$ cat src/rtl/downcounter_timer_pkg.sv
// Shared types and defaults for the loadable countdown timer.
package downcounter_timer_pkg;

  localparam int DCT_COUNT_BITS = 3;

  typedef enum logic [1:0] {
    IDLE,
    RUN,
    EXPIRED
  } dct_state_e;

endpackage

$ cat src/rtl/downcounter_core.sv
// Loadable saturating down-counter: a load wins over a decrement, and the count
// never wraps below zero.
module downcounter_core
  import downcounter_timer_pkg::*;
#(
  parameter int COUNT_BITS = DCT_COUNT_BITS
) (
  input  logic                  clk,
  input  logic                  resetn,
  input  logic                  load,
  input  logic [COUNT_BITS-1:0] load_value,
  input  logic                  dec,
  output logic [COUNT_BITS-1:0] count,
  output logic                  is_one
);

  always_ff @(posedge clk or negedge resetn) begin
    if (!resetn) begin
      count <= '0;
    end else if (load) begin
      count <= load_value;
    end else if (dec && (count != '0)) begin
      count <= count - 1'b1;
    end
  end

  assign is_one = (count == COUNT_BITS'(1));

endmodule

$ cat src/rtl/downcounter_timer.sv
// Loadable countdown timer with a one-cycle expiry pulse and a sticky expired flag.
// Define DOWNCOUNTER_TIMER_AUTORELOAD_EN to reload the last start value instead of expiring.
//
// state   | meaning
// IDLE    | waiting for a start value; load_ready high unless abort
// RUN     | counting down on every enabled cycle
// EXPIRED | count reached zero; expired held until expired_ack
module downcounter_timer
  import downcounter_timer_pkg::*;
#(
  parameter int COUNT_BITS = DCT_COUNT_BITS,
  parameter int MAX        = 2**COUNT_BITS - 1
) (
  input  logic                  clk,
  input  logic                  resetn,
  input  logic                  load_valid,
  output logic                  load_ready,
  input  logic [COUNT_BITS-1:0] load_value,
  input  logic                  enable,
  input  logic                  abort,
  input  logic                  expired_ack,
  output logic [COUNT_BITS-1:0] count,
  output logic                  busy,
  output logic                  zero_tick,
  output logic                  expired
);

  dct_state_e            state;
  logic [COUNT_BITS-1:0] load_clip;
  logic [COUNT_BITS-1:0] core_value;
  logic                  accept;
  logic                  core_load;
  logic                  core_dec;
  logic                  is_one;
  logic                  terminal;
`ifdef DOWNCOUNTER_TIMER_AUTORELOAD_EN
  logic [COUNT_BITS-1:0] reload;
  logic                  wrap;
`endif

  assign load_ready = (state == IDLE) && !abort;
  assign accept     = load_valid && load_ready;
  assign terminal   = (state == RUN) && enable && is_one;
  assign core_dec   = (state == RUN) && enable;

  // Clipping only exists when MAX is below the natural range of the port.
  generate
    if (MAX >= 2**COUNT_BITS - 1) begin : g_no_clip
      assign load_clip = load_value;
    end else begin : g_clip
      localparam logic [COUNT_BITS-1:0] MAX_VAL = COUNT_BITS'(MAX);
      assign load_clip = (load_value > MAX_VAL) ? MAX_VAL : load_value;
    end
  endgenerate

`ifdef DOWNCOUNTER_TIMER_AUTORELOAD_EN
  assign wrap = terminal && (reload != '0);
`endif

  always_comb begin
    core_load  = 1'b0;
    core_value = '0;
    if (abort) begin
      core_load = 1'b1;
    end else if (accept) begin
      core_load  = 1'b1;
      core_value = load_clip;
`ifdef DOWNCOUNTER_TIMER_AUTORELOAD_EN
    end else if (wrap) begin
      core_load  = 1'b1;
      core_value = reload;
`endif
    end
  end

  downcounter_core #(
    .COUNT_BITS(COUNT_BITS)
  ) u_core (
    .clk       (clk),
    .resetn    (resetn),
    .load      (core_load),
    .load_value(core_value),
    .dec       (core_dec),
    .count     (count),
    .is_one    (is_one)
  );

  always_ff @(posedge clk or negedge resetn) begin
    if (!resetn) begin
      state     <= IDLE;
      zero_tick <= 1'b0;
      expired   <= 1'b0;
      busy      <= 1'b0;
`ifdef DOWNCOUNTER_TIMER_AUTORELOAD_EN
      reload    <= '0;
`endif
    end else if (abort) begin
      state     <= IDLE;
      zero_tick <= 1'b0;
      expired   <= 1'b0;
      busy      <= 1'b0;
    end else begin
      zero_tick <= 1'b0;
      case (state)
        IDLE: begin
          if (accept) begin
`ifdef DOWNCOUNTER_TIMER_AUTORELOAD_EN
            reload <= load_clip;
`endif
            if (load_clip == '0) begin
              state     <= EXPIRED;
              zero_tick <= 1'b1;
              expired   <= 1'b1;
            end else begin
              state <= RUN;
              busy  <= 1'b1;
            end
          end
        end
        RUN: begin
          if (terminal) begin
            zero_tick <= 1'b1;
`ifdef DOWNCOUNTER_TIMER_AUTORELOAD_EN
            if (!wrap) begin
              state   <= EXPIRED;
              expired <= 1'b1;
              busy    <= 1'b0;
            end
`else
            state   <= EXPIRED;
            expired <= 1'b1;
            busy    <= 1'b0;
`endif
          end
        end
        EXPIRED: begin
          if (expired_ack) begin
            state   <= IDLE;
            expired <= 1'b0;
          end
        end
        default: begin
          state   <= IDLE;
          expired <= 1'b0;
          busy    <= 1'b0;
        end
      endcase
    end
  end

endmodule

$ cat config.mk
export PLATFORM = asap7
export DESIGN_NAME = downcounter_timer
export DESIGN_NICKNAME = d
export VERILOG_FILES = /design/src/rtl/downcounter_timer_pkg.sv /design/src/rtl/downcounter_core.sv /design/src/rtl/downcounter_timer.sv
export SDC_FILE = /design/constraint.sdc
export NUM_CORES = 1
export LEC_CHECK = 0
export BUFFER_PORTS_ARGS = -buffer_cell BUFx2_ASAP7_75t_R
export CAP_MARGIN = 30
export CORE_UTILIZATION = 46
export CORNER = BC
export CTS_CLUSTER_DIAMETER = 5
export CTS_CLUSTER_SIZE = 20
export DETAILED_ROUTE_END_ITERATION = 8
export MAX_ROUTING_LAYER = M5
export PLACE_DENSITY = 0.74
export SETUP_SLACK_MARGIN = 30.0
export SLEW_MARGIN = 20
export SYNTH_ARGS = -nofsm -noshare
export SYNTH_HDL_FRONTEND = slang
export SYNTH_SLANG_ARGS = --single-unit
$ cat constraint.sdc
# times in ps, capacitances in fF
create_clock -name clk -period 140 [get_ports clk]
set_input_delay 14 -clock clk [delete_from_list [all_inputs] [get_ports clk]]
set_output_delay 14 -clock clk [all_outputs]
set_load 2 [all_outputs]
* Yosys cells after proc, flatten, opt, wreduce, memory -nomap -nowiden *
Cells that the tools add are included.
W data, S select, Z words.

word-level totals
  bits of input ports = 9
  flip-flop bits (word level) = 8
  word-level logic and storage cells = 56

cells by class
  multiplexer cells = 28
  equal/unequal tests = 9
  reductions and logical operators = 13
  $add $sub $neg = 1

operators with widths
  cell                   number
  $mux W1                15
  $mux W3                4
  $ne A3 B3 Y1 const B   4
  $mux W2                5
  $reduce_and A4 Y1      2
  $pmux W1 S3            2
  $pmux W2 S3            1
  $logic_and A1 B1 Y1    5
  $eq A3 B1 Y1 const B   1
  $logic_not A3 Y1       1
  $ne A3 B2 Y1 const B   1
  $reduce_and A3 Y1      1
  $reduce_bool A3 Y1     1
  $sub A3 B1 Y3 const B  1
  $eq A2 B1 Y1 const B   1
  $eq A2 B2 Y1 const B   1
  $logic_not A2 Y1       1
  $ne A2 B2 Y1 const B   1
  $pmux W1 S2            1
  $reduce_bool A2 Y1     1
  $logic_not A1 Y1       1

* Depth between registers and ports, before layout *
Gate-level depths: netlist of run 1.

  depth in word-level cells = 6
  gate-level depth with buffers = 5

* Modules after synthesis *
A second synthesis of run 1 with hierarchy kept.

unflattened totals
  cell total of the unflattened synthesis = 61
  area, all modules = 7.742 µm²

modules (own cells, without submodules)
  module             cells each  sequential area each (µm²)  instances  area each (µm²)
  downcounter_timer  41          1.895                       1          5.103
  downcounter_core   20          1.137                       1          2.639

* Worst setup path before layout of run 1 *
OpenSTA, ideal clock, no wires.

  path type = register to register
  start = reg u_core.count[1]
  end = reg busy
  cell stages (with the launch flop) = 5
  data arrival time = 141.0 ps
  setup time = 14.9 ps
  path slack = -15.9 ps
  cells stage by stage = DFFASRHQNx1 NAND2x1 OR4x1 NAND3x1 AO32x2

on the way
  cells in the longest elaborated chain, start to end = 4

RTL lines
  what                                RTL line                  text
  start: declaration                  downcounter_core.sv:13    output logic [COUNT_BITS-1:0] count,
  start signal: assignment            downcounter_core.sv:21    count <= load_value;
  start signal: assignment            downcounter_core.sv:23    count <= count - 1'b1;
  $eq A3 B1 Y1                        downcounter_core.sv:27    assign is_one = (count == COUNT_BITS'(1));
  $logic_and A1 B1 Y1                 downcounter_timer.sv:43   assign terminal = (state == RUN) && enable && is_one;
  $ne A3 B3 Y1 (no source line)       --
  $reduce_and A4 Y1 (no source line)  --
  end signal: assignment              downcounter_timer.sv:93   busy <= 1'b0;
  end signal: assignment              downcounter_timer.sv:101  busy <= 1'b0;
  end signal: assignment              downcounter_timer.sv:116  busy <= 1'b1;
  end: declaration                    downcounter_timer.sv:23   output logic busy,

No other way between the ends.
A chain may end at the register's enable or synchronous reset.

* Worst setup path after layout of run 1 *
Ends and elaborated chain as after synthesis.

==> impl_summary.log, run 1 <==
INFO  metric achievable-frequency = roughly 6600 MHz
INFO  metric yosysUniqueCellTypes = 27
INFO  metric die_height = 6.22 um
INFO  metric detailed_place_hpwl = 150 um
INFO  metric clk-insertion-delay-late = about 28 ps
INFO  metric post_synth.cell_area_avg = 0.132 um2
INFO  metric setup.reg_to_reg.worst_slack = -11 ps
INFO  metric wl_per_cell = between 1.5 and 2 um
INFO  metric grt_remaining_overflow = 0
INFO  metric worst_path_dominant_cell_family = simple AND/OR/NAND/NOR gates
INFO  metric pwr-share-comb = 0.674
INFO  metric sum_of_negative_setup_slack = -65.7 ps
INFO  metric synth-warning-count = 1
INFO  metric predominant_post_synthesis_flop_cell = DFFASRHQNx1
INFO  metric tritoncts = built
INFO  metric failed_checks = negative setup slack
INFO  metric detailroute.via_count = 785
INFO  metric globalplace.congestion = 0.551
INFO  metric critPathMaxFanout = 4
INFO  metric synth_top_cell_by_area = DFFASRHQNx1
INFO  metric clkTransAtPathRegs = roughly 12 ps
INFO  metric max_slew.worst_pin.slew = about 33 ps
INFO  metric ys_async_sr_fraction = 1.00
INFO  metric nNetsFinal = around 120
INFO  metric timing_max_transition_violations_final = 0
INFO  metric static-leakage-power = 0.00733 uW
INFO  metric syn_area = approximately 8 um2
INFO  metric switching_power = 247 uW
INFO  metric cts_buffers = 3
INFO  metric worstPathCellList = NAND2x1 -> OR4x1 -> NAND3x1 -> AO32x2
INFO  metric post-route-period-util = 1.08
INFO  metric timing_worst_setup_path_type = reg2reg
INFO  metric num_io_pins = 16
INFO  metric grt_pass1_wl = roughly 340 um
INFO  metric starting_utilization_of_the_core_area = 0.487
INFO  metric htreeDepth = 1
INFO  metric antenna-diode-count = 0
INFO  metric intPower = 369 uW
INFO  metric clock_tree.root_cell = BUFx2
INFO  metric p_total = 616 uW
INFO  metric crit_required = approximately 150 ps
INFO  metric power_per_unit_of_standard_cell_area = roughly 48000 nW/um2
INFO  metric vias_per_cell = 5.81
INFO  metric critPathArrivalTime = about 170 ps
INFO  metric max_cap_viol_count = 0
INFO  metric grt_start_max_net_pins = 9
INFO  metric post_synthesis_to_final_layout_area_growth = 57.5%
INFO  metric dieWidth = 6.22 um
INFO  metric final_hold_viol_count = 0
INFO  metric max-clock-path-buffers = 2
INFO  metric skew = 1.46 ps
INFO  metric layout-drive-gt1-share = 0.514
INFO  metric power.share.switching = 0.401
INFO  metric timing.max_slew.rel_slack = 0.898
INFO  metric yosys_register_bits = 8
INFO  metric seq_power_share = 0.230
INFO  metric critical_path.endpoint_type = flop
INFO  metric die_area = 38.7 um2
INFO  metric post-synth-top-area-fraction = 0.369
INFO  metric via_count_of_the_first_global_routing_pass = 739
INFO  metric route.final.wire_length = 214 um
INFO  metric crit_path_top_delay_cell = DFFASRHQNx1
INFO  metric drt_pre_antenna_iters = 3
INFO  metric rsz0062_at_grt = yes
INFO  metric cts.sink_count = 8
INFO  metric port_buffers = 15
INFO  metric shortest_period_the_worst_path_allows = 151 ps
INFO  metric clockPowerShare = 0.096
INFO  metric route.detailed.drc = 0
INFO  metric critPathLaunchType = flop
INFO  metric antenna_left = 0
INFO  metric ys_top_cells_by_area = DFFASRHQNx1 (37%), AOI21x1 (5.7%), AND3x1 (5.3%)
INFO  metric worstPathBufferInverterCount = 0
INFO  metric floorplan.rows = 15
INFO  metric worst_path_largest_cell_delay = roughly 50 ps
INFO  metric power.ir.vdd_worst = 11.2 mV
INFO  metric sequential_cell_area_fraction_in_the_yosys_report = 0.369
INFO  metric hold_path_class = in2reg
INFO  metric run_status = finished, violations left
INFO  metric setup_slack = -11.1 ps
INFO  metric gr-usage-all-layers = 0.100
INFO  metric core_area = approximately 17 um2
INFO  metric dr.first_iter.drc_count = 7
INFO  metric syn-instance-count = 62
INFO  metric setup-violations-final = 9
-- power by group through the flow --
stage	sequential, uW	combinational (uW)	clock (uW)
finish	141	415	59.4
global route	143	427	63.1
CTS	141	401	59.5
detailed placement	143	317	0
global placement	143	315	0
floorplan	142	236	0
-- layer usage --
metal | GRT usage | routed length (um) | part of all wire
M2 | 0.154 | 69 | 0.32
M3 | 0.156 | 109 | 0.51
M4 | 0.0162 | 20 | 0.093
M5 | 0.0523 | 15 | 0.070
M6 | - | 0 | 0
M7 | - | 0 | 0
-- cell usage after synthesis (2+ instances only) --
master       number
AOI211x1          2
OR5x1             2
AO32x1            2
AND3x1            5
AND2x2            3
DFFASRHQNx1       8
AOI21x1           4
NAND2x1           4
NOR2x1            2
OR3x1             2
OR4x1             3
BUFx6f            2
INVx1             9
-- layout by cell type, fill, tap and decap left out, drive strengths merged --
| master | netlist | layout |
|---|---|---|
| NAND2 | 4 | 4 |
| OR3 | 2 | 2 |
| AOI21 | 4 | 4 |
| AOI211 | 2 | 2 |
| AND3 | 6 | 6 |
| INV | 11 | 11 |
| TIEHI | 1 | 8 |
| OR5 | 2 | 2 |
| AND5 | 1 | 1 |
| OR4 | 3 | 3 |
| NAND3 | 1 | 1 |
| OA21 | 1 | 1 |
| AND2 | 3 | 3 |
| AND4 | 1 | 1 |
| DFFASRHQN | 8 | 8 |
| NOR2 | 2 | 2 |
| AO32 | 3 | 3 |
| AO33 | 1 | 1 |
| BUF | 3 | 39 |
| XNOR2 | 1 | 1 |
| AO21 | 2 | 2 |
-- area by class of cell --
class	count	area, um2
repair buffers	36	3.30
inverters	11	0.598
multi-input cells	39	4.56
flip-flops and latches	8	3.03
clock buffers	3	0.219
tie cells	8	0.350
fillers	84	3.91
well taps	30	0.875
-- kinds of logic after synthesis --
family	synth area share
AOI/OAI and AO/OA	0.197
buffers and inverters	0.110
and+or+nand+nor	0.297
DFF	0.369
xor gates and xnor gates	0.0213
other	0.00533
-- final timing paths --
path,start,end,cells after the start
setup / recovery,u_core.count[1]$_DFFE_PN0P_,busy$_DFFE_PN0P_,4
setup reg to reg,u_core.count[1]$_DFFE_PN0P_,busy$_DFFE_PN0P_,4
hold reg to reg,busy$_DFFE_PN0P_,busy$_DFFE_PN0P_,2
max in group asynchronous,resetn,busy$_DFFE_PN0P_,3
hold / removal,load_value[2],u_core.count[2]$_DFFE_PN0P_,2
min in group asynchronous,resetn,u_core.count[1]$_DFFE_PN0P_,3
-- what timing repair did --
item	CTS	global route
endpoints found under the setup margin	13	13
endpoints found under the hold margin	9	1
hold buffers	3	1
cloned	1	0
pin swaps	10	5
setup buffers	5	1
resized for setup	18	0
-- metrics by stage --
stage | setup WS (ps) | std cells | util | hold slack (ps) | area, um2
floorplan | -8.88 | 69 | - | -2.90 | 8.53
global placement | -7.38 | 121 | 0.660 | 19.1 | 11.1
detailed placement | -8.88 | 121 | 0.660 | 19.1 | 11.1
CTS | -11.1 | 133 | 0.758 | 1.34 | 12.8
global route | -15.0 | 135 | 0.768 | 3.40 | 12.9
finish | -11.1 | 135 | 0.768 | 4.98 | 12.9
-- sequential cells by signal, indices dropped and copies added (netlist names) --
signal / cells
u_core.count: 3
state: 2
busy: 1
expired: 1
zero_tick: 1
-- worst reg2reg max path, delay by kind of cell (launching register included) --
kind | cells | stage delay [ps]
flops | 1 | 51
simple gates | 3 | 63
compound gates | 1 | 23
Power figures use the tool's default switching activity.
==> run 2: changes to the inputs <==
MAX_ROUTING_LAYER = default   (was M5)
==> run 2 against run 1 <==
  * The run still ends with negative setup slack unresolved
  * Die area did not move
  * Critical path depth is the same
  * Worst hold slack worse by 1.5 ps
  * Combinational power hardly changed
  * Flip-flop and latch count is the same
  * Cell area fell by 1.0%
  * Final cell count grew 0.74%
  * Clock-buffer cell count is the same
  * Worst setup slack improved by 0.097 ps
  * Critical endpoint unchanged
  * First-iteration DRC count rose by 57%
  * Total power barely moved
  * Sequential share of layout area rose by 0.24 points
==> impl_summary.log, run 2 (synthesis gave the netlist of run 1 again) <==
INFO  metric critPathLaunchType = flop (unchanged)
INFO  metric achievable-frequency = 6620 MHz (about the same)
INFO  metric cts_buffers = 3 (unchanged)
INFO  metric port_buffers = 15 (unchanged)
INFO  metric setup_slack = -11.0 ps (was -11.1 ps)
INFO  metric static-leakage-power = 0.00733 uW (about the same)
INFO  metric global_route.peak_usage_layer = M2 (was M3)
INFO  metric detailroute.via_count = 777 (was 785)
INFO  metric route.detailed.drc = 0 (unchanged)
INFO  metric critPathMaxFanout = 3 (was 4)
INFO  metric tritoncts = built (unchanged)
INFO  metric route.final.wire_length = 195 um (was 214 um)
INFO  metric failed_checks = negative setup slack (unchanged)
INFO  metric most_common_cell_after_layout_fill_and_taps_aside = BUFx3 (was BUFx2)
INFO  metric post-route-period-util = 1.08 (about the same)
INFO  metric drt_pre_antenna_iters = 4 (was 3)
INFO  metric timing_worst_setup_path_type = reg2reg (unchanged)
INFO  metric nNetsFinal = 117 (was 116)
INFO  metric cts.sink_count = 8 (unchanged)
INFO  metric detailed_place_hpwl = 148 um (was 150 um)
INFO  metric dieWidth = 6.22 um (unchanged)
INFO  metric min_path_cells = 2 (unchanged)
INFO  metric crit_required = 154 ps (about the same)
INFO  metric largest_register = u_core.count (unchanged)
INFO  metric run_status = finished, violations left (unchanged)
INFO  metric critical_path.endpoint_type = flop (unchanged)
INFO  metric r2r.worst_path.cells = 4 (unchanged)
INFO  metric global_route.usage.m4 = 0.0267 (was 0.0162)
INFO  metric gr-usage-m3 = 0.134 (was 0.156)
INFO  metric antenna-diode-count = 0 (unchanged)
INFO  metric grt_remaining_overflow = 0 (unchanged)
INFO  metric skew = 1.91 ps (was 1.46 ps)
INFO  metric floorplan.rows = 15 (unchanged)
INFO  metric via_count_of_the_first_global_routing_pass = 724 (was 739)
INFO  metric critPathArrivalTime = 165 ps (about the same)
INFO  metric htreeDepth = 1 (unchanged)
INFO  metric layout.cells.most_common_list = BUFx3 (18), BUFx2 (16), DFFASRHQNx1 (8), TIEHIx1 (8), INVx1 (7) (was BUFx2 (17), BUFx3 (16), DFFASRHQNx1 (8), TIEHIx1 (8), INVx1 (7))
INFO  metric shortest_period_the_worst_path_allows = 151 ps (about the same)
INFO  metric gr-usage-all-layers = 0.0701 (was 0.100)
INFO  metric post_synthesis_to_final_layout_area_growth = 55.9% (was 57.5%)
INFO  metric timing_max_transition_violations_final = 0 (unchanged)
INFO  metric finalHoldWorstSlack = 3.44 ps (was 4.98 ps)
INFO  metric reg.largest.list = u_core.count: 3 flops, state: 2 flops (unchanged)
INFO  metric largest_register_ffs = 3 (unchanged)
INFO  metric max-clock-path-buffers = 2 (unchanged)
INFO  metric grt_start_max_net_pins = 9 (unchanged)
INFO  metric grt_pass1_wl = 319 um (was 339 um)
INFO  metric setup-violations-final = 9 (unchanged)
INFO  metric layout-drive-gt1-share = 0.500 (was 0.514)
INFO  metric rsz0062_at_grt = yes (unchanged)
INFO  metric starting_utilization_of_the_core_area = 0.487 (unchanged)
INFO  metric die_area = 38.7 um2 (unchanged)
INFO  metric globalplace.congestion = 0.512 (was 0.551)
INFO  metric die_height = 6.22 um (unchanged)
INFO  metric antenna_left = 0 (unchanged)
INFO  metric power.ir.vdd_worst = 12.5 mV (was 11.2 mV)
INFO  metric max_slew.worst_pin.slew = 31.4 ps (was 32.5 ps)
INFO  metric num_io_pins = 16 (unchanged)
INFO  metric power_per_unit_of_standard_cell_area = 48200 nW/um2 (was 47700 nW/um2)
INFO  metric clkTransAtPathRegs = 13 ps (was 12 ps)
INFO  metric wl_per_cell = 1.43 um (was 1.59 um)
INFO  metric vias_per_cell = 5.71 (was 5.81)
INFO  metric dr.first_iter.drc_count = 11 (was 7)
INFO  metric timing.max_slew.rel_slack = 0.902 (was 0.898)
INFO  metric hold_path_class = in2reg (unchanged)
INFO  metric core_area = 16.8 um2 (unchanged)
INFO  metric clock_tree.root_cell = BUFx2 (unchanged)
INFO  metric grt.m2_usage = 0.139 (was 0.154)
INFO  metric sum_of_negative_setup_slack = -66.7 ps (was -65.7 ps)
INFO  metric final_hold_viol_count = 0 (unchanged)
INFO  metric clk-insertion-delay-late = 29 ps (was 28 ps)
INFO  metric max_cap_viol_count = 0 (unchanged)
==> run 2: timing repair <==
action | in CTS | in global routing
gates resized for setup | 12 | 5
hold buffers | 3 | 1
endpoints found under the setup margin | 13 | 14
pin swaps | 8 | 4
setup buffers | 5 | 3
hold endpoints to repair | 9 | 1
==> run 2: power breakdown <==
| part | switching, uW | internal, uW |
|---|---|---|
| Sequential | 21.4 | 117 |
| Combinational | 186 | 232 |
| Clock | 31.6 | 28.8 |
==> run 2: cell type report <==
| class | count | area, um2 |
|---|---|---|
| inverter | 11 | 0.598 |
| tie | 8 | 0.350 |
| timing repair buffer | 37 | 3.40 |
| multi-input combinational | 39 | 4.33 |
| tap | 30 | 0.875 |
| sequential | 8 | 3.03 |
| clock buffer | 3 | 0.219 |
| fill | 96 | 4.04 |
==> run 2: routing by layer <==
layer | vias to the layer above | wire [um]
M1 | 300 | -
M2 | 394 | 63
M3 | 67 | 93
M4 | 16 | 22
M5 | 0 | 16
M6 | 0 | 0
M7 | - | 0
==> run 2: final timing paths <==
path / start / slack [ps] / endpoint
min in group asynchronous: resetn / 6 / state[0]$_DFFE_PN0P_
max in group asynchronous: resetn / 122 / state[1]$_DFFE_PN0P_
max reg2reg: u_core.count[2]$_DFFE_PN0P_ / -11 / busy$_DFFE_PN0P_
max: u_core.count[2]$_DFFE_PN0P_ / -11 / busy$_DFFE_PN0P_
min: load_value[2] / 3 / u_core.count[2]$_DFFE_PN0P_
min reg2reg: u_core.count[2]$_DFFE_PN0P_ / 64 / u_core.count[2]$_DFFE_PN0P_
==> run 2: critical path, stage by stage (launching register included) <==
cell	delay, ps
DFFASRHQNx1	49
NAND2x1	10
OR4x1	33
NAND3x1	20
AO32x2	23
==> run 2: per-stage QoR <==
| stage | instance area, um2 | power, uW | util | worst slack, ps | std cells |
|---|---|---|---|---|---|
| global route | 12.8 | 636 | 0.760 | -14.5 | 136 |
| finish | 12.8 | 617 | 0.760 | -11.0 | 136 |
| global placement | 11.1 | 458 | 0.660 | -7.34 | 121 |
| detailed placement | 11.1 | 460 | 0.660 | -9.59 | 121 |
| floorplan | 8.53 | 378 | - | -8.88 | 69 |
| CTS | 12.3 | 587 | 0.733 | -9.24 | 132 |
==> run 3: changes to the inputs <==
PLACE_DENSITY = 0.73   (was 0.74)
==> run 3 against run 2 <==
  * The flow still finishes with violations (negative setup slack)
  * Clock skew down 0.18 ps
  * Sequential power is essentially flat
  * Register-to-register slack lost 2 ps
  * Worst setup slack worse by 1.8 ps
  * Global-route usage is 0.63 points lower
==> impl_summary.log, run 3 (synthesis gave the netlist of run 1 again) <==
INFO  metric shortest_period_the_worst_path_allows = 153 ps (was 151 ps)
INFO  metric tritoncts = built (unchanged)
INFO  metric p_total = 548 uW (was 617 uW)
INFO  metric vias_per_cell = 5.69 (was 5.71)
INFO  metric globalplace.congestion = 0.502 (was 0.512)
INFO  metric layout.cells.most_common_list = BUFx2 (17), BUFx3 (16), INVx1 (8), DFFASRHQNx1 (8), TIEHIx1 (8) (was BUFx3 (18), BUFx2 (16), DFFASRHQNx1 (8), TIEHIx1 (8), INVx1 (7))
INFO  metric most_common_cell_after_layout_fill_and_taps_aside = BUFx2 (was BUFx3)
INFO  metric sequential_cell_area = 3.03 um2 (unchanged)
INFO  metric grt_start_max_net_pins = 11 (was 9)
INFO  metric grt_pass1_wl = 296 um (was 319 um)
INFO  metric clkTransAtPathRegs = 12 ps (was 13 ps)
INFO  metric dieWidth = 6.22 um (unchanged)
INFO  metric route.final.wire_length = 174 um (was 195 um)
INFO  metric critPathArrivalTime = 167 ps (was 165 ps)
INFO  metric post-route-period-util = 1.09 (was 1.08)
INFO  metric clock_tree.root_cell = BUFx2 (unchanged)
INFO  metric detailroute.via_count = 746 (was 777)
INFO  metric seq_power_share = 0.256 (was 0.224)
INFO  metric hold_path_class = in2reg (unchanged)
INFO  metric htreeDepth = 1 (unchanged)
INFO  metric postLayoutCellArea = 12.0 um2 (was 12.8 um2)
INFO  metric power_per_unit_of_standard_cell_area = 45700 nW/um2 (was 48200 nW/um2)
INFO  metric failed_checks = negative setup slack (unchanged)
INFO  metric power.share.switching = 0.403 (was 0.387)
INFO  metric clockPowerShare = 0.109 (was 0.098)
INFO  metric port_buffers = 15 (unchanged)
INFO  metric core_area = 16.8 um2 (unchanged)
INFO  metric setup_slack = -12.8 ps (was -11.0 ps)
INFO  metric layout-drive-gt1-share = 0.465 (was 0.500)
INFO  metric post_synthesis_to_final_layout_area_growth = 46.0% (was 55.9%)
INFO  metric multiInputGateArea = 4.23 um2 (was 4.33 um2)
INFO  metric power.ir.vdd_worst = 10.6 mV (was 12.5 mV)
INFO  metric worstPathBufferInverterCount = 1 (was 0)
INFO  metric cts.sink_count = 8 (unchanged)
INFO  metric critical_path.endpoint_type = flop (unchanged)
INFO  metric post_dp_cell_area = 11.2 um2 (was 11.1 um2)
INFO  metric route.detailed.drc = 0 (unchanged)
INFO  metric worst_path_dominant_cell_family = flip-flops (was simple AND/OR/NAND/NOR gates)
INFO  metric final_hold_viol_count = 0 (unchanged)
INFO  metric max_cap_viol_count = 0 (unchanged)
INFO  metric crit_path_top_delay_cell = DFFASRHQNx1 (unchanged)
INFO  metric timing.max_slew.rel_slack = 0.887 (was 0.902)
INFO  metric static-leakage-power = 0.00647 uW (was 0.00733 uW)
INFO  metric sum_of_negative_setup_slack = -63.4 ps (was -66.7 ps)
INFO  metric clk-insertion-delay-late = 28 ps (was 29 ps)
INFO  metric floorplan.rows = 15 (unchanged)
INFO  metric timing_worst_setup_path_type = reg2reg (unchanged)
INFO  metric antenna_left = 0 (unchanged)
INFO  metric via_count_of_the_first_global_routing_pass = 714 (was 724)
INFO  metric rsz0062_at_grt = yes (unchanged)
INFO  metric fillerInstances = 94 (was 96)
INFO  metric worstPathCellList = BUFx6f -> AND3x1 -> AOI211x1 -> NAND3x1 -> AO32x2 (was NAND2x1 -> OR4x1 -> NAND3x1 -> AO32x2)
INFO  metric grt_remaining_overflow = 0 (unchanged)
INFO  metric largest_register = u_core.count (unchanged)
INFO  metric intPower = 327 uW (was 378 uW)
INFO  metric num_io_pins = 16 (unchanged)
INFO  metric largest_register_ffs = 3 (unchanged)
INFO  metric dr.first_iter.drc_count = 11 (unchanged)
INFO  metric skew = 1.73 ps (was 1.91 ps)
INFO  metric starting_utilization_of_the_core_area = 0.487 (unchanged)
INFO  metric max_slew.worst_pin.slew = 36.0 ps (was 31.4 ps)
INFO  metric setup-violations-final = 9 (unchanged)
INFO  metric reg.largest.list = u_core.count: 3 flops, state: 2 flops (unchanged)
INFO  metric wl_per_cell = 1.33 um (was 1.43 um)
INFO  metric pwr-share-comb = 0.636 (was 0.678)
INFO  metric run_status = finished, violations left (unchanged)
INFO  metric dp_slack = -10.6 ps (was -9.59 ps)
INFO  metric cts_buffers = 3 (unchanged)
INFO  metric gr-usage-all-layers = 0.0638 (was 0.0701)
INFO  metric critPathLaunchType = flop (unchanged)
INFO  metric nNetsFinal = 112 (was 117)
INFO  metric antenna-diode-count = 0 (unchanged)
INFO  metric worst_path_largest_cell_delay = 42 ps (was 49 ps)
INFO  metric die_area = 38.7 um2 (unchanged)
INFO  metric detailed_place_hpwl = 136 um (was 148 um)
INFO  metric crit_required = 154 ps (about the same)
INFO  metric die_height = 6.22 um (unchanged)
INFO  metric timing_max_transition_violations_final = 0 (unchanged)
INFO  metric achievable-frequency = 6540 MHz (was 6620 MHz)
INFO  metric switching_power = 221 uW (was 239 uW)
INFO  metric max-clock-path-buffers = 2 (unchanged)
INFO  metric drt_pre_antenna_iters = 2 (was 4)
INFO  metric critPathMaxFanout = 10 (was 3)
-- run 3: cell count changes in the layout (fill, tap and decap cells not counted), sizes merged --
cell / delta
BUF: -5
-- run 3: power by group through the flow --
stage	clock (uW)	combinational, uW	sequential, uW
2_1_floorplan	0	236	142
3_3_place_gp	0	314	142
3_5_place_dp	0	315	142
4_1_cts	59.9	341	140
5_1_grt	62.8	362	142
6_report	59.6	348	140
-- run 3: stage by stage --
stage | utilization | hold slack (ps) | std cells
final | 0.712 | 1.38 | 131
after global routing | 0.712 | 0.749 | 131
after CTS | 0.706 | 1.11 | 130
after detailed placement | 0.665 | 19.0 | 122
after global placement | 0.665 | 19.1 | 122
after floorplan | - | -2.90 | 69
-- run 3: layout make-up --
cell class	count	share of cell area
tie	8	0.0292
tap	30	0.0730
sequential	8	0.253
timing repair buffer	32	0.226
clock buffer	3	0.0182
multi-input combinational	39	0.353
inverter	11	0.0474
-- run 3: path summary, 6_finish.rpt --
path                                       from                           to  slack (ps)  cells past startpoint
max reg2reg                state[0]$_DFFE_PN0P_             busy$_DFFE_PN0P_         -13                      5
max                        state[0]$_DFFE_PN0P_             busy$_DFFE_PN0P_         -13                      5
min reg2reg                    busy$_DFFE_PN0P_             busy$_DFFE_PN0P_          52                      2
min in group asynchronous                resetn         state[0]$_DFFE_PN0P_           5                      3
max in group asynchronous                resetn          expired$_DFFE_PN0P_         122                      3
min                               load_value[0]  u_core.count[0]$_DFFE_PN0P_           1                      2
-- run 3: layer usage --
metal / up-vias / wire length (um) / GRT usage
M7: - / 0 / 0
M3: 53 / 77 / 0.114
M4: 12 / 20 / 0.0232
M5: 0 / 12 / 0.0404
M6: 0 / 0 / 0
M2: 391 / 63 / 0.138
M1: 290 / - / -
-- run 3: what timing repair did --
action,in CTS,in global routing
gates resized for setup,5,1
hold buffers,3,0
setup buffers,2,1
endpoints found under the setup margin,13,13
pin swaps,3,1
hold endpoints to repair,9,0
